--- src/rtl/logic_arbiter.sv ---
// -----------------------------------------------------------------------------
// logic_arbiter
//
// Shares one WIDTH-bit bitwise logic unit (AND/OR/XOR/NOR) between two
// requesters. One requester is granted per transaction. Its operands are latched,
// the function is evaluated in one registered step, and the tagged result is
// held on a valid/ready output port until the consumer takes it.
//
// Handshake rule (all three ports): a transfer happens on a rising clock edge
// where valid and ready are both 1. The producer holds its payload stable while
// valid=1 and ready=0. Here reqN_ready depends only on state, rr and the two
// valids. res_valid depends only on state.
//
// Configuration macro:
//   LOGIC_ARB_FIXED_PRIO_EN - when defined, requester 0 always wins a tie and
//                             no round-robin pointer exists. Default (undefined)
//                             is round-robin.
//
// Ports:
//   clk, rst_n                 clock, asynchronous active-low reset
//   reqN_valid / reqN_ready    requester N handshake (N = 0, 1)
//   reqN_op                    00 AND, 01 OR, 10 XOR, 11 NOR
//   reqN_x, reqN_y             operands, [0:WIDTH-1], bit 0 is MSB
//   res_valid / res_ready      result handshake
//   res_data                   bitwise result, [0:WIDTH-1]
//   res_id                     requester that issued the result
//   busy                       high whenever the FSM is not in IDLE
// -----------------------------------------------------------------------------
module logic_arbiter #(
  parameter int WIDTH = 32
) (
  input  logic             clk,
  input  logic             rst_n,
  input  logic             req0_valid,
  output logic             req0_ready,
  input  logic [1:0]       req0_op,
  input  logic [0:WIDTH-1] req0_x,
  input  logic [0:WIDTH-1] req0_y,
  input  logic             req1_valid,
  output logic             req1_ready,
  input  logic [1:0]       req1_op,
  input  logic [0:WIDTH-1] req1_x,
  input  logic [0:WIDTH-1] req1_y,
  output logic             res_valid,
  input  logic             res_ready,
  output logic [0:WIDTH-1] res_data,
  output logic             res_id,
  output logic             busy
);

  typedef enum logic [1:0] {
    IDLE = 2'd0,
    EXEC = 2'd1,
    HOLD = 2'd2
  } state_t;

  state_t state;
  state_t state_next;

  logic             grant0;
  logic             grant1;
  logic             grant_any;

  logic [1:0]       op_q;
  logic [0:WIDTH-1] x_q;
  logic [0:WIDTH-1] y_q;
  logic             id_q;
  logic [0:WIDTH-1] func_z;

`ifndef LOGIC_ARB_FIXED_PRIO_EN
  // Round-robin pointer: names the requester that wins the next tie.
  logic rr;
`endif

  // ---------------------------------------------------------------------------
  // Arbitration. Grants are only issued in IDLE, and at most one is issued.
  // ---------------------------------------------------------------------------
  always_comb begin
    grant0 = 1'b0;
    grant1 = 1'b0;
    if (state == IDLE) begin
      if (req0_valid && req1_valid) begin
`ifdef LOGIC_ARB_FIXED_PRIO_EN
        grant0 = 1'b1;
`else
        grant0 = ~rr;
        grant1 = rr;
`endif
      end else begin
        grant0 = req0_valid;
        grant1 = req1_valid;
      end
    end
  end

  assign grant_any  = grant0 | grant1;
  assign req0_ready = grant0;
  assign req1_ready = grant1;

  // ---------------------------------------------------------------------------
  // FSM
  // ---------------------------------------------------------------------------
  always_comb begin
    state_next = state;
    case (state)
      IDLE:    if (grant_any) state_next = EXEC;
      EXEC:    state_next = HOLD;
      HOLD:    if (res_ready) state_next = IDLE;
      default: state_next = IDLE;
    endcase
  end

  always_ff @(posedge clk or negedge rst_n) begin
    if (!rst_n) begin
      state <= IDLE;
    end else begin
      state <= state_next;
    end
  end

  assign res_valid = (state == HOLD);
  assign busy      = (state != IDLE);

`ifndef LOGIC_ARB_FIXED_PRIO_EN
  // The pointer moves only on a grant. It points away from the requester just
  // served, so a lone requester keeps winning.
  always_ff @(posedge clk or negedge rst_n) begin
    if (!rst_n) begin
      rr <= 1'b0;
    end else if (grant_any) begin
      rr <= ~grant1;
    end
  end
`endif

  // ---------------------------------------------------------------------------
  // Operand capture on the granting edge
  // ---------------------------------------------------------------------------
  always_ff @(posedge clk or negedge rst_n) begin
    if (!rst_n) begin
      op_q <= 2'b00;
      x_q  <= '0;
      y_q  <= '0;
      id_q <= 1'b0;
    end else if (grant_any) begin
      op_q <= grant1 ? req1_op : req0_op;
      x_q  <= grant1 ? req1_x  : req0_x;
      y_q  <= grant1 ? req1_y  : req0_y;
      id_q <= grant1;
    end
  end

  // ---------------------------------------------------------------------------
  // Bitwise function. It is purely per-bit: no carries, no cross-bit terms.
  // ---------------------------------------------------------------------------
  always_comb begin
    func_z = '0;
    case (op_q)
      2'b00:   func_z = x_q & y_q;
      2'b01:   func_z = x_q | y_q;
      2'b10:   func_z = x_q ^ y_q;
      default: func_z = ~(x_q | y_q);
    endcase
  end

  // Result registers load only in EXEC, so they stay stable for all of HOLD.
  always_ff @(posedge clk or negedge rst_n) begin
    if (!rst_n) begin
      res_data <= '0;
      res_id   <= 1'b0;
    end else if (state == EXEC) begin
      res_data <= func_z;
      res_id   <= id_q;
    end
  end

endmodule

--- config.mk ---
export PLATFORM = asap7
export DESIGN_NAME = logic_arbiter
export DESIGN_NICKNAME = d
export VERILOG_FILES = /design/src/rtl/logic_arbiter.sv
export SDC_FILE = /design/constraint.sdc
export NUM_CORES = 1
export LEC_CHECK = 0
export BUFFER_PORTS_ARGS = -buffer_cell BUFx3_ASAP7_75t_R
export CAP_MARGIN = 20
export CORE_ASPECT_RATIO = 0.9
export CORE_UTILIZATION = 55
export CORNER = TC
export DETAILED_ROUTE_END_ITERATION = 7
export HOLD_SLACK_MARGIN = 3.0
export PLACE_DENSITY_LB_ADDON = 0.12
export SLEW_MARGIN = 20
export SYNTH_ARGS = -nofsm -noshare
export SYNTH_HDL_FRONTEND = slang
export SYNTH_SLANG_ARGS = --single-unit
export TNS_END_PERCENT = 20
--- constraint.sdc ---
# times in ps, capacitances in fF
create_clock -name clk -period 340 [get_ports clk]
set_input_delay 17 -clock clk [delete_from_list [all_inputs] [get_ports clk]]
set_output_delay 17 -clock clk [all_outputs]
set_load 2 [all_outputs]
--- asap7_excerpts/config.mk ---
# Some lines of asap7/config.mk
# A value set with ?= is a default, which the design's own settings replace.
export DONT_USE_CELLS          = *x1p*_ASAP7* *xp*_ASAP7*
export DONT_USE_CELLS          += SDF* ICG*
export MIN_ROUTING_LAYER       ?= M2
export MIN_CLK_ROUTING_LAYER   ?= M4
export MAX_ROUTING_LAYER       ?= M7
--- asap7_excerpts/tech.lef ---
# Some lines of asap7/lef/asap7_tech_1x_201209.lef
LAYER M1
  TYPE ROUTING ;
  DIRECTION VERTICAL ;
  PITCH 0.036 ;
  WIDTH 0.018 ;
END M1
LAYER M2
  TYPE ROUTING ;
  DIRECTION HORIZONTAL ;
  WIDTH 0.018 ;
  PITCH 0.045 0.036 ;
END M2
LAYER M3
  TYPE ROUTING ;
  DIRECTION VERTICAL ;
  PITCH 0.036 ;
  WIDTH 0.018 ;
END M3
LAYER M4
  TYPE ROUTING ;
  DIRECTION HORIZONTAL ;
  PITCH 0.048 ;
  WIDTH 0.024 ;
END M4
LAYER M5
  TYPE ROUTING ;
  DIRECTION VERTICAL ;
  PITCH 0.048 ;
  WIDTH 0.024 ;
END M5
LAYER M6
  TYPE ROUTING ;
  DIRECTION HORIZONTAL ;
  PITCH 0.064 ;
  WIDTH 0.032 ;
END M6
LAYER M7
  TYPE ROUTING ;
  DIRECTION VERTICAL ;
  PITCH 0.064 ;
  WIDTH 0.032 ;
  TYPE ROUTING ;
  DIRECTION VERTICAL ;
END M7
# Some lines of asap7/lef/asap7sc7p5t_28_R_1x_220121a.lef
SITE asap7sc7p5t
  CLASS CORE ;
  SIZE 0.054 BY 0.270 ;
END asap7sc7p5t
--- asap7_excerpts/setRC.tcl ---
# Some lines of asap7/setRC.tcl
# kohm/um and fF/um, for estimates until the routed wires are extracted.
set_layer_rc -layer M2 -resistance 4.62311E-02 -capacitance 1.84542E-01
set_layer_rc -layer M3 -resistance 3.63251E-02 -capacitance 1.53955E-01
set_layer_rc -layer M4 -resistance 2.03083E-02 -capacitance 1.89434E-01
set_layer_rc -layer M5 -resistance 1.93005E-02 -capacitance 1.71593E-01
set_layer_rc -layer M6 -resistance 1.18619E-02 -capacitance 1.76146E-01
set_layer_rc -layer M7 -resistance 1.25311E-02 -capacitance 1.47030E-01
set_wire_rc -signal -resistance 3.23151E-02 -capacitance 1.73323E-01
set_wire_rc -clock -resistance 5.13971E-02 -capacitance 1.44549E-01
--- asap7_excerpts/cells.lib ---
/* Excerpt of the cell library that the flow read, with its values unchanged. It holds, for a
   selection of cell families, the type with the most total area after synthesis (run 1). Some cells
   of the worst setup path after synthesis (run 1) are included. Delay tables are given for some
   arcs of that path. All files have the units and conditions of the first. Everything else is left
   out. */
/* asap7/lib/NLDM/asap7sc7p5t_AO_RVT_TT_nldm_211120.lib.gz */
library (asap7sc7p5t_AO_RVT_TT_nldm_211120) {
  delay_model : table_lookup;
  capacitive_load_unit (1,ff);
  leakage_power_unit : "1pW";
  time_unit : "1ps";
  voltage_unit : "1V";
  nom_temperature : 25;
  nom_voltage : 0.7;
  operating_conditions (PVT_0P7V_25C) {
    process : 1;
    temperature : 25;
    voltage : 0.7;
  }
  cell (AOI211x1_ASAP7_75t_R) {
    area : 0.17496;
    leakage_power () {
      value : 89.8689;
    }
    pin (Y) {
      direction : output;
      function : "(!A1 * !B * !C) + (!A2 * !B * !C)";
    }
    pin (A1) {
      direction : input;
      capacitance : 0.821352;
    }
    pin (A2) {
      direction : input;
      capacitance : 0.905058;
    }
    pin (B) {
      direction : input;
      capacitance : 0.880672;
    }
    pin (C) {
      direction : input;
      capacitance : 0.96419;
    }
  }
}
/* asap7/lib/NLDM/asap7sc7p5t_INVBUF_RVT_TT_nldm_220122.lib.gz */
library (asap7sc7p5t_INVBUF_RVT_TT_nldm_211120) {
  lu_table_template (delay_template_7x7_x1) {
    variable_1 : input_net_transition;
    variable_2 : total_output_net_capacitance;
  }
  cell (INVx4_ASAP7_75t_R) {
    area : 0.08748;
    pin (Y) {
      direction : output;
      function : "!A";
      timing () {
        related_pin : "A";
        timing_sense : negative_unate;
        timing_type : combinational;
        cell_fall (delay_template_7x7_x1) {
          index_1 ("5, 10, 20, 40, 80, 160, 320");
          index_2 ("2.88, 5.76, 11.52, 23.04, 46.08, 92.16, 184.32");
          values ( \
            "5.77387, 8.1719, 12.8876, 22.3056, 41.0858, 78.6737, 153.832", \
            "7.3937, 9.92727, 14.6436, 24.0479, 42.7903, 80.4096, 155.504", \
            "9.68742, 13.0611, 18.2537, 27.7135, 46.4989, 84.037, 159.265", \
            "12.6876, 17.405, 24.3913, 34.9901, 53.5655, 91.2315, 166.59", \
            "16.5167, 23.0462, 32.7445, 46.9008, 68.0923, 105.41, 180.271", \
            "21.3209, 30.2569, 43.6063, 62.9161, 92.1205, 134.655, 209.699", \
            "26.8802, 39.1896, 57.7266, 84.6504, 124.323, 182.389, 268.219" \
          );
        }
      }
    }
    pin (A) {
      direction : input;
      capacitance : 2.33645;
    }
  }
}
/* asap7/lib/NLDM/asap7sc7p5t_OA_RVT_TT_nldm_211120.lib.gz */
library (asap7sc7p5t_OA_RVT_TT_nldm_211120) {
  cell (OAI22x1_ASAP7_75t_R) {
    area : 0.1458;
    leakage_power () {
      value : 175.944;
    }
    pin (Y) {
      direction : output;
      function : "(!A1 * !A2) + (!B1 * !B2)";
    }
    pin (A1) {
      direction : input;
      capacitance : 1.07027;
    }
    pin (A2) {
      direction : input;
      capacitance : 1.2082;
    }
    pin (B1) {
      direction : input;
      capacitance : 0.978748;
    }
    pin (B2) {
      direction : input;
      capacitance : 1.12179;
    }
  }
}
/* asap7/lib/NLDM/asap7sc7p5t_SEQ_RVT_TT_nldm_220123.lib */
library (asap7sc7p5t_SEQ_RVT_TT_nldm_220123) {
  lu_table_template (delay_template_7x7) {
    variable_1 : input_net_transition;
    variable_2 : total_output_net_capacitance;
  }
  cell (DFFASRHQNx1_ASAP7_75t_R) {
    area : 0.37908;
    leakage_power () {
      value : 288.555;
    }
    pin (QN) {
      direction : output;
      function : "IQN";
      timing () {
        related_pin : "CLK";
        timing_sense : non_unate;
        timing_type : rising_edge;
        cell_rise (delay_template_7x7) {
          index_1 ("5, 10, 20, 40, 80, 160, 320");
          index_2 ("0.72, 1.44, 2.88, 5.76, 11.52, 23.04, 46.08");
          values ( \
            "51.286, 56.4726, 65.0016, 79.1087, 103.387, 149.391, 240.437", \
            "53.0107, 58.1956, 66.7304, 80.8384, 105.117, 151.12, 242.151", \
            "56.3661, 61.5683, 70.0939, 84.197, 108.496, 154.343, 245.679", \
            "61.9452, 67.1315, 75.668, 89.7751, 114.05, 160.054, 251.087", \
            "69.8395, 75.034, 83.5705, 97.6775, 121.97, 167.944, 259.157", \
            "80.5917, 85.7686, 94.3048, 108.414, 132.658, 178.637, 269.669", \
            "94.6007, 99.7828, 108.309, 122.414, 146.703, 192.672, 283.54" \
          );
        }
      }
    }
    pin (CLK) {
      direction : input;
      capacitance : 0.462899;
    }
    pin (D) {
      direction : input;
      capacitance : 0.561679;
    }
    pin (RESETN) {
      direction : input;
      capacitance : 0.73979;
    }
    pin (SETN) {
      direction : input;
      capacitance : 1.07945;
    }
    ff (IQN,IQNN) {
      clear : "!SETN";
      clocked_on : "CLK";
      next_state : "!D";
      preset : "!RESETN";
    }
  }
}
/* asap7/lib/NLDM/asap7sc7p5t_SIMPLE_RVT_TT_nldm_211120.lib.gz */
library (asap7sc7p5t_SIMPLE_RVT_TT_nldm_211120) {
  lu_table_template (delay_template_7x7_x1) {
    variable_1 : input_net_transition;
    variable_2 : total_output_net_capacitance;
  }
  cell (AND2x4_ASAP7_75t_R) {
    area : 0.1458;
    pin (Y) {
      direction : output;
      function : "(A * B)";
      timing () {
        related_pin : "A";
        timing_sense : positive_unate;
        timing_type : combinational;
        cell_rise (delay_template_7x7_x1) {
          index_1 ("5, 10, 20, 40, 80, 160, 320");
          index_2 ("2.88, 5.76, 11.52, 23.04, 46.08, 92.16, 184.32");
          values ( \
            "19.0612, 22.6542, 28.9304, 40.6716, 63.6538, 109.417, 200.8", \
            "20.2724, 23.8726, 30.1487, 41.8927, 64.878, 110.643, 202.022", \
            "22.5396, 26.1256, 32.4097, 44.1391, 67.1405, 112.907, 204.301", \
            "26.273, 29.9718, 36.3177, 48.1194, 71.1089, 116.886, 208.277", \
            "31.665, 35.4162, 41.8738, 53.7463, 76.8391, 122.658, 214.038", \
            "38.6182, 42.5711, 49.1244, 61.0611, 84.1754, 130.051, 221.479", \
            "46.8145, 51.3175, 58.1723, 70.2715, 93.3715, 139.166, 231.21" \
          );
        }
      }
    }
    pin (A) {
      direction : input;
      capacitance : 1.02282;
    }
    pin (B) {
      direction : input;
      capacitance : 0.986417;
    }
  }
  cell (NOR2x1_ASAP7_75t_R) {
    area : 0.08748;
    leakage_power () {
      value : 82.0628;
    }
    pin (Y) {
      direction : output;
      function : "(!A * !B)";
    }
    pin (A) {
      direction : input;
      capacitance : 1.00136;
    }
    pin (B) {
      direction : input;
      capacitance : 1.01718;
    }
  }
  cell (XOR2x2_ASAP7_75t_R) {
    area : 0.16038;
    leakage_power () {
      value : 239.295;
    }
    pin (Y) {
      direction : output;
      function : "(A * !B) + (!A * B)";
    }
    pin (A) {
      direction : input;
      capacitance : 0.920837;
    }
    pin (B) {
      direction : input;
      capacitance : 0.972031;
    }
  }
}
==> Yosys cells after proc, flatten, opt, wreduce, memory -nomap -nowiden <==
Index checks and enable logic that the tools add are counted.
{ "word_totals": {"register_bits": 103, "latchBits": 0, "mem_bits_rw": 0, "rom_bits": 0, "in_bits": 137, "out_inout_bits": 37, "wordCells": 37, "memories": 0} }
{ "classes": {"addsub": 0, "n_mul": 0, "div": 0, "order_cmp": 0, "n_eq_ne": 6, "shift": 0, "muxes": 11, "bitwise_logic": 7, "reduce_logical": 5} }
{ "ops": {"columns": ["cell", "n"], "rows": [
  ["32-bit case mux with 3 select lines", 1],
  ["32-bit 2-to-1 mux", 2],
  ["32-bit AND", 1],
  ["32-bit inverter", 1],
  ["32-bit bitwise OR", 1],
  ["32-bit bitwise XOR", 1],
  ["2-bit 2-to-1 mux", 3],
  ["2-bit case mux with 3 select lines", 1],
  ["2-bit by 1-bit equality test with 1-bit output (second input constant)", 2],
  ["2-bit equality test (second input constant)", 2],
  ["2-bit zero test", 2],
  ["1-bit 2-to-1 mux", 4],
  ["2-bit by 1-bit != test with 1-bit output (second input constant)", 1],
  ["2-bit != test (second input constant)", 1],
  ["1-bit inverter", 2],
  ["2-bit AND reduction", 1],
  ["2-bit nonzero test", 1],
  ["1-bit logical AND", 1],
  ["1-bit bitwise OR", 1]
]} }

==> Logic depth before layout (Yosys ltp) <==
Gate-level depths: netlist (run 1).
{ "logic_depth": {"word_depth": 6, "mapped_depth": 8, "ltp_nobuf": 6} }

==> Least setup slack after synthesis (run 1) <==
No wires, ideal clock.
{ "synth_path": {"path_type": "register to register", "start": "register state[1]", "end": "register y_q[10] (netlist name)", "setup_time_ps": 20.5, "arrival_time_ps": 232.0, "t_required_ps": 319.5, "setup_slack_ps": 87.5, "path_stages_with_launch": 9, "n_path_buf": 3, "period_less_slack_ps": 252.5, "cell_sequence": "DFFASRHQNx1 -> AND2x4 -> INVx4 -> OR3x1 -> BUFx6f -> INVx5 -> BUFx12f -> BUFx6f -> AO221x2"} }
{ "synth_between": {"elab_chain_len": 3, "elab_cells_between_ends": 5, "classes_between": "mux: 3; bitwise: 1; reduce/logical: 1"} }
{ "synth_rtl": {"columns": ["item", "line", "rtl"], "rows": [
  ["from (decl)", "57", "state_t state;"],
  ["from (signal assigned)", "117", "state <= state_next;"],
  ["2-bit zero test *", "81", "if (state == IDLE) begin"],
  ["1-bit 2-to-1 mux", "81", null],
  ["32-bit 2-to-1 mux or 1-bit bitwise OR (tied branches)", "148, 96", null],
  ["to (signal assigned)", "148", "y_q <= grant1 ? req1_y : req0_y;"],
  ["to (decl)", "66", "logic [0:WIDTH-1] y_q;"]
]} }
Every way passes the cells marked *; elsewhere a longest branch is shown, timed or not.
A chain may end at the register's enable or synchronous reset.

==> Final worst setup path (run 1) <==
{ "layout_path": {"start": "register state[1]", "end": "output req1_ready"} }
{ "layout_between": {"elab_chain_len": 2} }
{ "layout_rtl": {"columns": ["item", "line", "rtl"], "rows": [
  ["2-bit zero test", "81", null],
  ["1-bit 2-to-1 mux", "81", null],
  ["to (decl)", "40", "output logic req1_ready,"]
]} }
No other way between the ends.

==> Cells and area after synthesis (run 1), for the excerpt's cell types <==
{ "synth_cell_usage": {"columns": ["cell_type", "n", "area_um2"], "rows": [
  ["DFFASRHQNx1", 103, 39.045],
  ["NOR2x1", 67, 5.861],
  ["AOI211x1", 32, 5.599],
  ["XOR2x2", 32, 5.132],
  ["OAI22x1", 32, 4.666],
  ["AND2x4", 1, 0.146],
  ["INVx4", 1, 0.087],
  ["other types (19)", 302, 29.379],
  ["all cells", 570, 89.915]
]} }

==> Worst setup path after synthesis (run 1), arc by arc <==
No wires, ideal clock.
{ "synth_launch": {"path_type": "register to register", "launch_clk_at_ps": 0.0} }
{ "synth_arcs": {"columns": ["cell_type", "arc", "edge_in_out", "input_transition_ps", "load_fF", "cell_delay_ps"], "rows": [
  ["DFFASRHQNx1", "CLK -> QN", "rise -> rise", 0.0, 3.46, 66.1],
  ["AND2x4", "A -> Y", "rise -> rise", 44.1, 3.30, 27.4],
  ["INVx4", "A -> Y", "rise -> fall", 13.3, 2.55, 7.8],
  ["OR3x1", "B -> Y", "fall -> fall", 7.8, 1.20, 30.5],
  ["BUFx6f", "A -> Y", "fall -> fall", 15.2, 8.12, 23.3],
  ["INVx5", "A -> Y", "fall -> rise", 14.0, 4.04, 10.0],
  ["BUFx12f", "A -> Y", "rise -> rise", 11.2, 8.70, 18.7],
  ["BUFx6f", "A -> Y", "rise -> rise", 11.7, 4.35, 18.2],
  ["AO221x2", "A2 -> Y", "rise -> rise", 10.8, 0.56, 30.0]
]} }
{ "synth_path_end": {"arrival_time_ps": 232.0, "t_required_ps": 319.5, "setup_slack_ps": 87.5} }

==> results of run 1 <==
[how the worst min path moves through the flow]
stage	from	endpoint	slack, ps	cells after the start
global placement	rst_n	res_data[6]	38	1
detailed placement	rst_n	res_data[6]	39	1
finish	req1_y[9]	y_q[9]	7	4
CTS	req0_y[11]	y_q[11]	-29	2
floorplan	rst_n	id_q	-4	0
global route	req1_y[6]	y_q[6]	3	4
[cell families after synthesis]
| logic type | Yosys count | synth area share (%) |
|---|---|---|
| flops | 103 | 43.42 |
| other cells | 1 | 0.04865 |
| fa+ha+maj | 32 | 4.670 |
| compound gates | 184 | 27.96 |
| simple gates | 105 | 10.28 |
| buf+inv | 113 | 7.913 |
| xor+xnor | 32 | 5.708 |
[per-stage QoR]
| stage | setup WS [ps] | hold slack [ps] |
|---|---|---|
| 3_3_place_gp | 75.60 | 38.08 |
| 2_1_floorplan | 87.51 | -4.163 |
| 6_report | 4.054 | 6.506 |
| 3_5_place_dp | 73.20 | 38.77 |
| 4_1_cts | 17.37 | -29.37 |
| 5_1_grt | 0.4887 | 2.723 |
[where the power goes]
group | switching, mW | internal [mW] | leakage [nW]
Sequential | 0.222 | 0.616 | 17.7
Combinational | 0.704 | 0.871 | 72.0
Clock | 0.122 | 0.0874 | 2.26
Total | 1.05 | 1.57 | 92.0
[registers in the layout, indices dropped and copies added, names as in the netlist]
| signal | cells |
|---|---|
| id_q | 1 |
| op_q | 2 |
| res_data | 32 |
| res_id | 1 |
| rr | 1 |
| state | 2 |
| x_q | 32 |
| y_q | 32 |
[final cells by class]
| cell class | instances | area (µm²) |
|---|---|---|
| fillers | 615 | 26.62 |
| multi-input cells | 353 | 43.71 |
| flip-flops and latches | 103 | 39.05 |
| repair buffers | 484 | 38.53 |
| well taps | 88 | 2.566 |
| inverters | 65 | 2.945 |
| clock buffers | 12 | 1.502 |
| clock inverters | 4 | 0.3062 |
| tie cells | 103 | 4.505 |
[cell usage in the layout, fill, tap and decap left out, types with 49 or more instances in the layout]
cell type	n
INVx1	63
BUFx3	180
DFFASRHQNx1	103
TIEHIx1	103
BUFx2	297
AO21x1	49
NOR2x1	67
[routing by layer]
layer	share of wire, %	track usage, %	up-vias
M3	54	26.92	647
M4	12	4.126	112
M6	0	0	0
M1	-	-	3024
M5	4.6	3.948	0
M7	0	0	-
M2	29	25.23	4342
[critical path, delay by kind of cell (launching register included)]
kind / cells / cell delay (ps)
flops: 1 / 76
buf+inv: 3 / 83
simple gates: 2 / 68
[repair_timing]
action / 4_1_cts / 5_1_grt
setup endpoints to repair: 0 / 0
endpoints found under the hold margin: 106 / 65
hold buffers: 184 / 113
==> metrics.txt, run 1 <==
status=finished clean; CTS HTree Levels=3; detailed placement HPWL=1.423 mm; PwrDens=19,700 mW/mm²; crit start category=flip-flop; Synth top area share=43.42%; Routed WL per cell=1.986 µm; Final setup viols=0; Max FO, Critical Path=67; Max Freq=2.977 GHz; CTS max path bufs=2; layout cell share with drive strength beyond 1=54.98%; max cap viols=0; Slew Limit Fails=0; ant diodes=0; Post-Route WL=2.407 mm; FP Rows=44; root buf cell=BUFx4; gpl congestion=0.5715; Initial Util=56.29%; drt initial violations=234; Lkg Pwr=91.97 nW; most common cell in the netlist=DFFASRHQNx1; # placed instances=899; CTS tree=done; largest net degree at the start of global routing=68; final core occ=83.33%; vias=8,125; I/O pin count=174; CP cell instances=AND2x4, INVx4, OR3x1, INVx5, BUFx3; slowest stage delay, CP=76 ps; slowest cell on the critical path=DFFASRHQNx1; vias in the first global route=7,453; GR Util All Layers=12.38%; CTS Sinks=103; Post-DP Area=109.7 µm²; Overflow after GRT=0; CP Class=reg -> out; clk slew on worst S/H paths=31 ps; Critical Path RT=323 ps; Final #Nets=1,256; mapped cell area=89.92 µm²; Area Overhead vs Synth=48.05%; Clk Latency, worst-skew pair=68 ps; DRT Pass-1 Iters=4; Worst R2R End=x_q[24]; Worst slew margin=45.31%; YS warnings=1; Yosys top cell by area=DFFASRHQNx1; fin crit share=98.81%; worst path arrival time=319 ps; Reg2Reg Setup Slack=40 ps; Final Hold Viols=0; Resized cells post-CTS=0; die width=15.48 µm; Critical path origin=state[1]; FF-to-FF Start=state[1]; post-route clock skew=4.776 ps; ys async rst share=100.0%; Worst Tran Pin Value=175.0 ps; first-pass GRT wire length=3.510 mm; register area share after synthesis=43.42%; Placeable Area=159.7 µm²; ys flop type=DFFASRHQNx1; M3 wire length=1.305 mm; Final ANT Viol Nets=0; final setup TNS=0 ps; setup bufs post-CTS=0; vias per cell=6.704; VDD IR-drop max=0.006587 V; Final Cell Area=133.1 µm²; TritonCTS Buffers=9; RSZ-0062 raised after global routing=no; Synth area leaders=DFFASRHQNx1 (43%), NOR2x1 (6.5%), AOI211x1 (6.2%), XOR2x2 (5.7%), OAI22x1 (5.2%); M2 WL=703 µm; Post-Syn Instances=570; syn_area_per_cell=0.1577 µm²; Power Total=2.622 mW; port buffer count=173; Synth cell types=26; fin cells=1,212; Synth top cells by count=DFFASRHQNx1 (103), NOR2x1 (67), INVx1 (63); Worst Setup End Kind=output pin; Hold WC Path Type=in -> reg; M4 wire length=286 µm; Die Area=218.7 µm²; Chip Height=14.13 µm; number of synthesized register bits=103; FF-to-FF path depth=7; # DRC=0; Setup crit end=req1_ready; Tmin final=335.9 ps
No activity file was read; power rests on OpenSTA's default activity.
==> run 2, diff against run 1 <==
--- a/config.mk
+++ b/config.mk
@@ -12,7 +12,7 @@
 export CORNER = TC
 export DETAILED_ROUTE_END_ITERATION = 7
 export HOLD_SLACK_MARGIN = 3.0
-export PLACE_DENSITY_LB_ADDON = 0.12
+export PLACE_DENSITY = 0.83
 export SLEW_MARGIN = 20
 export SYNTH_ARGS = -nofsm -noshare
 export SYNTH_HDL_FRONTEND = slang
==> run 2 against run 1 <==
  * Clock power rose by 13%
  * Count of clock-buffer cells in the layout grew 4
  * Critical path depth is the same
  * Non-clock buffer count fell by 22
  * Utilization down 0.56 points
  * Combinational power about the same
  * Critical endpoint unchanged
  * Power rose by 1.7%
  * First-iteration DRC count unchanged
  * Worst setup slack better by 11 ps
  * Register-to-register slack got worse by 5 ps
  * Sequential cell count unchanged
  * Largest power group unchanged
  * Die area is the same
==> metrics.txt, run 2 (synthesis results as in run 1) <==
Placeable Area=159.7 µm²; clk slew on worst S/H paths=29 ps; CTS HTree Levels=3; Initial Util=56.29%; Worst Setup End Kind=output pin; Critical path origin=state[1]; gpl congestion=0.5854; first-pass GRT wire length=3.630 mm; Resized cells post-CTS=0; Routed WL per cell=2.179 µm; fin crit share=95.46%; largest net degree at the start of global routing=68; Critical Path RT=323 ps; setup bufs post-CTS=0; # placed instances=898; hold buffer count at CTS=184; port buffer count=173; Lkg Pwr=91.68 nW; DRT Pass-1 Iters=4; post-route clock skew=4.776 ps; Overflow after GRT=0; Post-DP Area=109.5 µm²; ant diodes=0; vias=8,301; CTS Sinks=103; max cap viols=0; Tmin final=324.6 ps; Final Hold Viols=0; die width=15.48 µm; CTS max path bufs=2; Final Cell Area=132.2 µm²; Hold WC Path Type=in -> reg; crit start category=flip-flop; Clk Latency, worst-skew pair=67 ps; GR Util All Layers=12.92%; commonest non-fill, non-tap cells in the layout=BUFx2 (275), BUFx3 (178), DFFASRHQNx1 (103), TIEHIx1 (103), NOR2x1 (67); final hold slack=6.091 ps; FF-to-FF Start=state[1]; Max Freq=3.081 GHz; VDD IR-drop max=0.007212 V; FF-to-FF path depth=6; TritonCTS Buffers=9; Max FO, Critical Path=67; status=finished clean; Slew Limit Fails=0; final setup TNS=0 ps; Final setup viols=0; # DRC=0; CP Class=reg -> out; root buf cell=BUFx4; vias per cell=6.976; CTS tree=done; Worst slew margin=58.05%; fin cells=1,190; Final ANT Viol Nets=0; Worst Tran Pin Value=134.2 ps; I/O pin count=174; biggest regs=res_data (32), x_q (32), y_q (32); Post-Route WL=2.593 mm; Die Area=218.7 µm²; Setup crit end=req1_ready; FP Rows=44; Reg2Reg Setup Slack=35 ps; most common cell after layout, fill and taps aside=BUFx2; layout cell share with drive strength beyond 1=54.08%; Area Overhead vs Synth=47.06%; Power Total=2.668 mW; drt initial violations=234; RSZ-0062 raised after global routing=no; vias in the first global route=7,332; Worst R2R End=x_q[24]; Fill cells=592; Chip Height=14.13 µm; Final #Nets=1,234; PwrDens=20,180 mW/mm²; worst path arrival time=308 ps; detailed placement HPWL=1.406 mm
run 2: cell count changes in the layout (fill, tap and decap cells not counted):
| cell | previous run | this run |
|---|---|---|
| BUFx12f | 0 | 1 |
| INVx4 | 2 | 1 |
| BUFx3 | 180 | 178 |
| BUFx6f | 5 | 8 |
| BUFx16f | 0 | 1 |
| BUFx8 | 1 | 2 |
| INVx3 | 3 | 0 |
| BUFx2 | 297 | 275 |
run 2: per-stage QoR:
| stage | util, % | worst slack (ps) |
|---|---|---|
| 6_report | 82.78 | 15.44 |
| 5_1_grt | 82.78 | 2.924 |
| 4_1_cts | 78.30 | 17.73 |
| 3_5_place_dp | 68.56 | 75.03 |
| 3_3_place_gp | 68.56 | 80.33 |
| 2_1_floorplan | - | 87.51 |
run 2: per-layer routing:
layer	vias to the layer above	routed length [µm]	global-route usage, %
M6	0	0	0
M3	821	1394	27.70
M4	119	333	4.501
M1	2980	-	-
M7	-	0	0
M5	2	123	4.408
M2	4379	741	26.33
run 2: layout make-up:
| type | instances | area, µm² | share of cell area (%) |
|---|---|---|---|
| Inverter | 65 | 2.945 | 2.227 |
| Clock buffer | 16 | 2.158 | 1.632 |
| Tap cell | 88 | 2.566 | 1.941 |
| Sequential cell | 103 | 39.05 | 29.53 |
| Multi-Input combinational cell | 353 | 43.71 | 33.06 |
| Timing Repair Buffer | 462 | 37.30 | 28.21 |
| Tie cell | 103 | 4.505 | 3.407 |
run 2: worst min-delay path by stage:
stage / startpoint / cells after the start / to
4_1_cts: req0_y[9] / 2 / y_q[9]
3_5_place_dp: req1_x[11] / 2 / x_q[11]
2_1_floorplan: rst_n / 0 / id_q
3_3_place_gp: req1_x[25] / 2 / x_q[25]
5_1_grt: req1_x[7] / 4 / x_q[7]
6_report: req1_x[7] / 4 / x_q[7]
run 2: worst max-delay path, stage by stage, from the launching register on:
cell	delay, ps
DFFASRHQNx1	77
AND2x4	28
INVx4	7
OR3x1	40
INVx5	44
BUFx3	36
run 2: report_power, final:
group / internal, mW / switching, mW / total, mW
combinational: 0.867 / 0.716 / 1.58
clock: 0.119 / 0.117 / 0.236
sequential: 0.616 / 0.232 / 0.849
total: 1.60 / 1.06 / 2.67
==> run 3, diff against run 2 <==
--- a/config.mk
+++ b/config.mk
@@ -8,11 +8,11 @@
 export BUFFER_PORTS_ARGS = -buffer_cell BUFx3_ASAP7_75t_R
 export CAP_MARGIN = 20
 export CORE_ASPECT_RATIO = 0.9
-export CORE_UTILIZATION = 55
+export CORE_UTILIZATION = 35
 export CORNER = TC
 export DETAILED_ROUTE_END_ITERATION = 7
 export HOLD_SLACK_MARGIN = 3.0
-export PLACE_DENSITY = 0.83
+export REMOVE_ABC_BUFFERS = 1
 export SLEW_MARGIN = 20
 export SYNTH_ARGS = -nofsm -noshare
 export SYNTH_HDL_FRONTEND = slang
==> constraint.sdc (replaced) <==
# times in ps, capacitances in fF
create_clock -name clk -period 340 [get_ports clk]
set_input_delay 51 -clock clk [delete_from_list [all_inputs] [get_ports clk]]
set_output_delay 51 -clock clk [all_outputs]
set_load 2 [all_outputs]
==> run 3 against run 2 <==
  * Sequential share of layout area increased by 3.0 points
  * Utilization decreased by 36 points
  * Cell area decreased by 9.3%
  * Die area rose by 49%
  * Sequential cell count did not move
  * Critical path depth is the same
  * Register-to-register slack gained 32 ps
  * Hold slack improved by 0.53 ps
  * Critical path type unchanged
==> metrics.txt, run 3 (synthesis results as in run 1) <==
slowest stage delay, CP=66 ps; vias=6,951; CP cell instances=AND2x4, INVx4, OR3x2, INVx6, BUFx3; Critical Path RT=289 ps; CTS HTree Levels=3; DP Worst Slack=54.29 ps; RSZ-0062 raised after global routing=no; final core occ=47.08%; CTS Sinks=103; largest net degree at the start of global routing=66; # placed instances=924; biggest regs=res_data (32), x_q (32), y_q (32); Die Area=325.1 µm²; most common cell after layout, fill and taps aside=BUFx3; DRT Pass-1 Iters=4; ant diodes=0; FF-to-FF Start=op_q[0]; Worst Setup End Kind=output pin; Overflow after GRT=0; PwrDens=20,240 mW/mm²; CP Class=reg -> out; drt initial violations=243; clk slew on worst S/H paths=29 ps; VDD IR-drop max=0.005300 V; Placeable Area=254.7 µm²; port buffer count=173; Routed WL per cell=2.013 µm; commonest non-fill, non-tap cells in the layout=BUFx3 (186), BUFx2 (104), DFFASRHQNx1 (103), TIEHIx1 (103), NOR2x1 (67); Setup crit end=req1_ready; first-pass GRT wire length=3.220 mm; detailed placement HPWL=1.386 mm; layout cell share with drive strength beyond 1=45.99%; Chip Height=17.21 µm; Reg2Reg Setup Slack=68 ps; Clk Latency, worst-skew pair=68 ps; Worst slew margin=45.95%; Power Total=2.428 mW; CTS tree=done; Final setup viols=0; Worst Tran Pin Value=173.0 ps; Initial Util=35.30%; post-route clock skew=5.067 ps; fin crit share=93.31%; Final #Nets=1,067; TritonCTS Buffers=9; Post-DP Area=110.3 µm²; Max Freq=3.152 GHz; FP Rows=56; # DRC=0; fin cells=1,047; GR Util All Layers=7.697%; Area Overhead vs Synth=33.39%; Final Hold Viols=0; Tmin final=317.2 ps; Worst R2R End=res_data[27]; Lkg Pwr=78.91 nW; Final Cell Area=119.9 µm²; worst path arrival time=266 ps; FF-to-FF path depth=5; Final ANT Viol Nets=0; max cap viols=0; Critical path origin=state[0]; I/O pin count=174; die width=18.90 µm; gpl congestion=0.5174; Max FO, Critical Path=10; slowest cell on the critical path=DFFASRHQNx1; status=finished clean; CTS max path bufs=2; Slew Limit Fails=0; Post-Route WL=2.108 mm; Hold WC Path Type=in -> async; root buf cell=BUFx4; vias in the first global route=6,232; vias per cell=6.639; crit start category=flip-flop; final worst slack=22.76 ps
run 3: changes by cell type in the layout (fill, tap and decap cells not counted), sizes merged:
cell,change
BUF,-171
INV,+4
run 3: worst min-delay path by stage:
stage	slack, ps	depth (start not counted)	endpoint
CTS	3	2	y_q[17]
global route	3	2	x_q[26]
floorplan	30	0	id_q
detailed placement	57	1	res_data[25]
global placement	57	1	res_data[27]
finish	7	2	res_data[8]
run 3: timing repair:
| action | CTS | global route |
|---|---|---|
| gates resized for setup | 2 | 0 |
| gates cloned | 2 | 0 |
| pin swaps | 0 | 0 |
| endpoints found under the hold margin | 80 | 42 |
| endpoints found under the setup margin | 1 | 1 |
| hold buffers | 57 | 45 |
| setup buffers | 1 | 2 |
run 3: routing by layer:
layer  vias to the layer above  wire [µm]  global-route usage, %
M2                        3821        855                  18.19
M7                           -          0                      0
M5                           0         91                  2.442
M6                           0          0                      0
M3                         388        999                  14.91
M4                          96        161                  2.224
M1                        2646          -                      -
run 3: worst max-delay path: cells and delay by family, from the launching register on:
| family | cells | cell delay (ps) |
|---|---|---|
| flops | 1 | 66 |
| simple gates | 2 | 78 |
| buf+inv | 3 | 51 |
run 3: layout make-up:
cell class | instances | area, µm²
Sequential cell | 103 | 39.05
Clock buffer | 14 | 1.618
Tap cell | 112 | 3.266
Clock inverter | 2 | 0.1458
Fill cell | 1288 | 134.8
Timing Repair Buffer | 293 | 24.49
Tie cell | 103 | 4.505
Timing Repair inverter | 2 | 0.1750
Multi-Input combinational cell | 353 | 43.73
Inverter | 65 | 2.960
run 3: through the flow:
step / hold WS (ps) / TNS, ps
5_1_grt: 3.266 / 0
6_report: 6.624 / 0
3_5_place_dp: 56.84 / 0
2_1_floorplan: 29.84 / -5481
4_1_cts: 3.127 / 0
3_3_place_gp: 56.54 / 0
run 3: power breakdown:
part / total [mW] / internal [mW] / switching (mW)
Sequential: 0.835 / 0.616 / 0.219
Clock: 0.206 / 0.0880 / 0.118
Combinational: 1.39 / 0.748 / 0.639
Total: 2.43 / 1.45 / 0.976
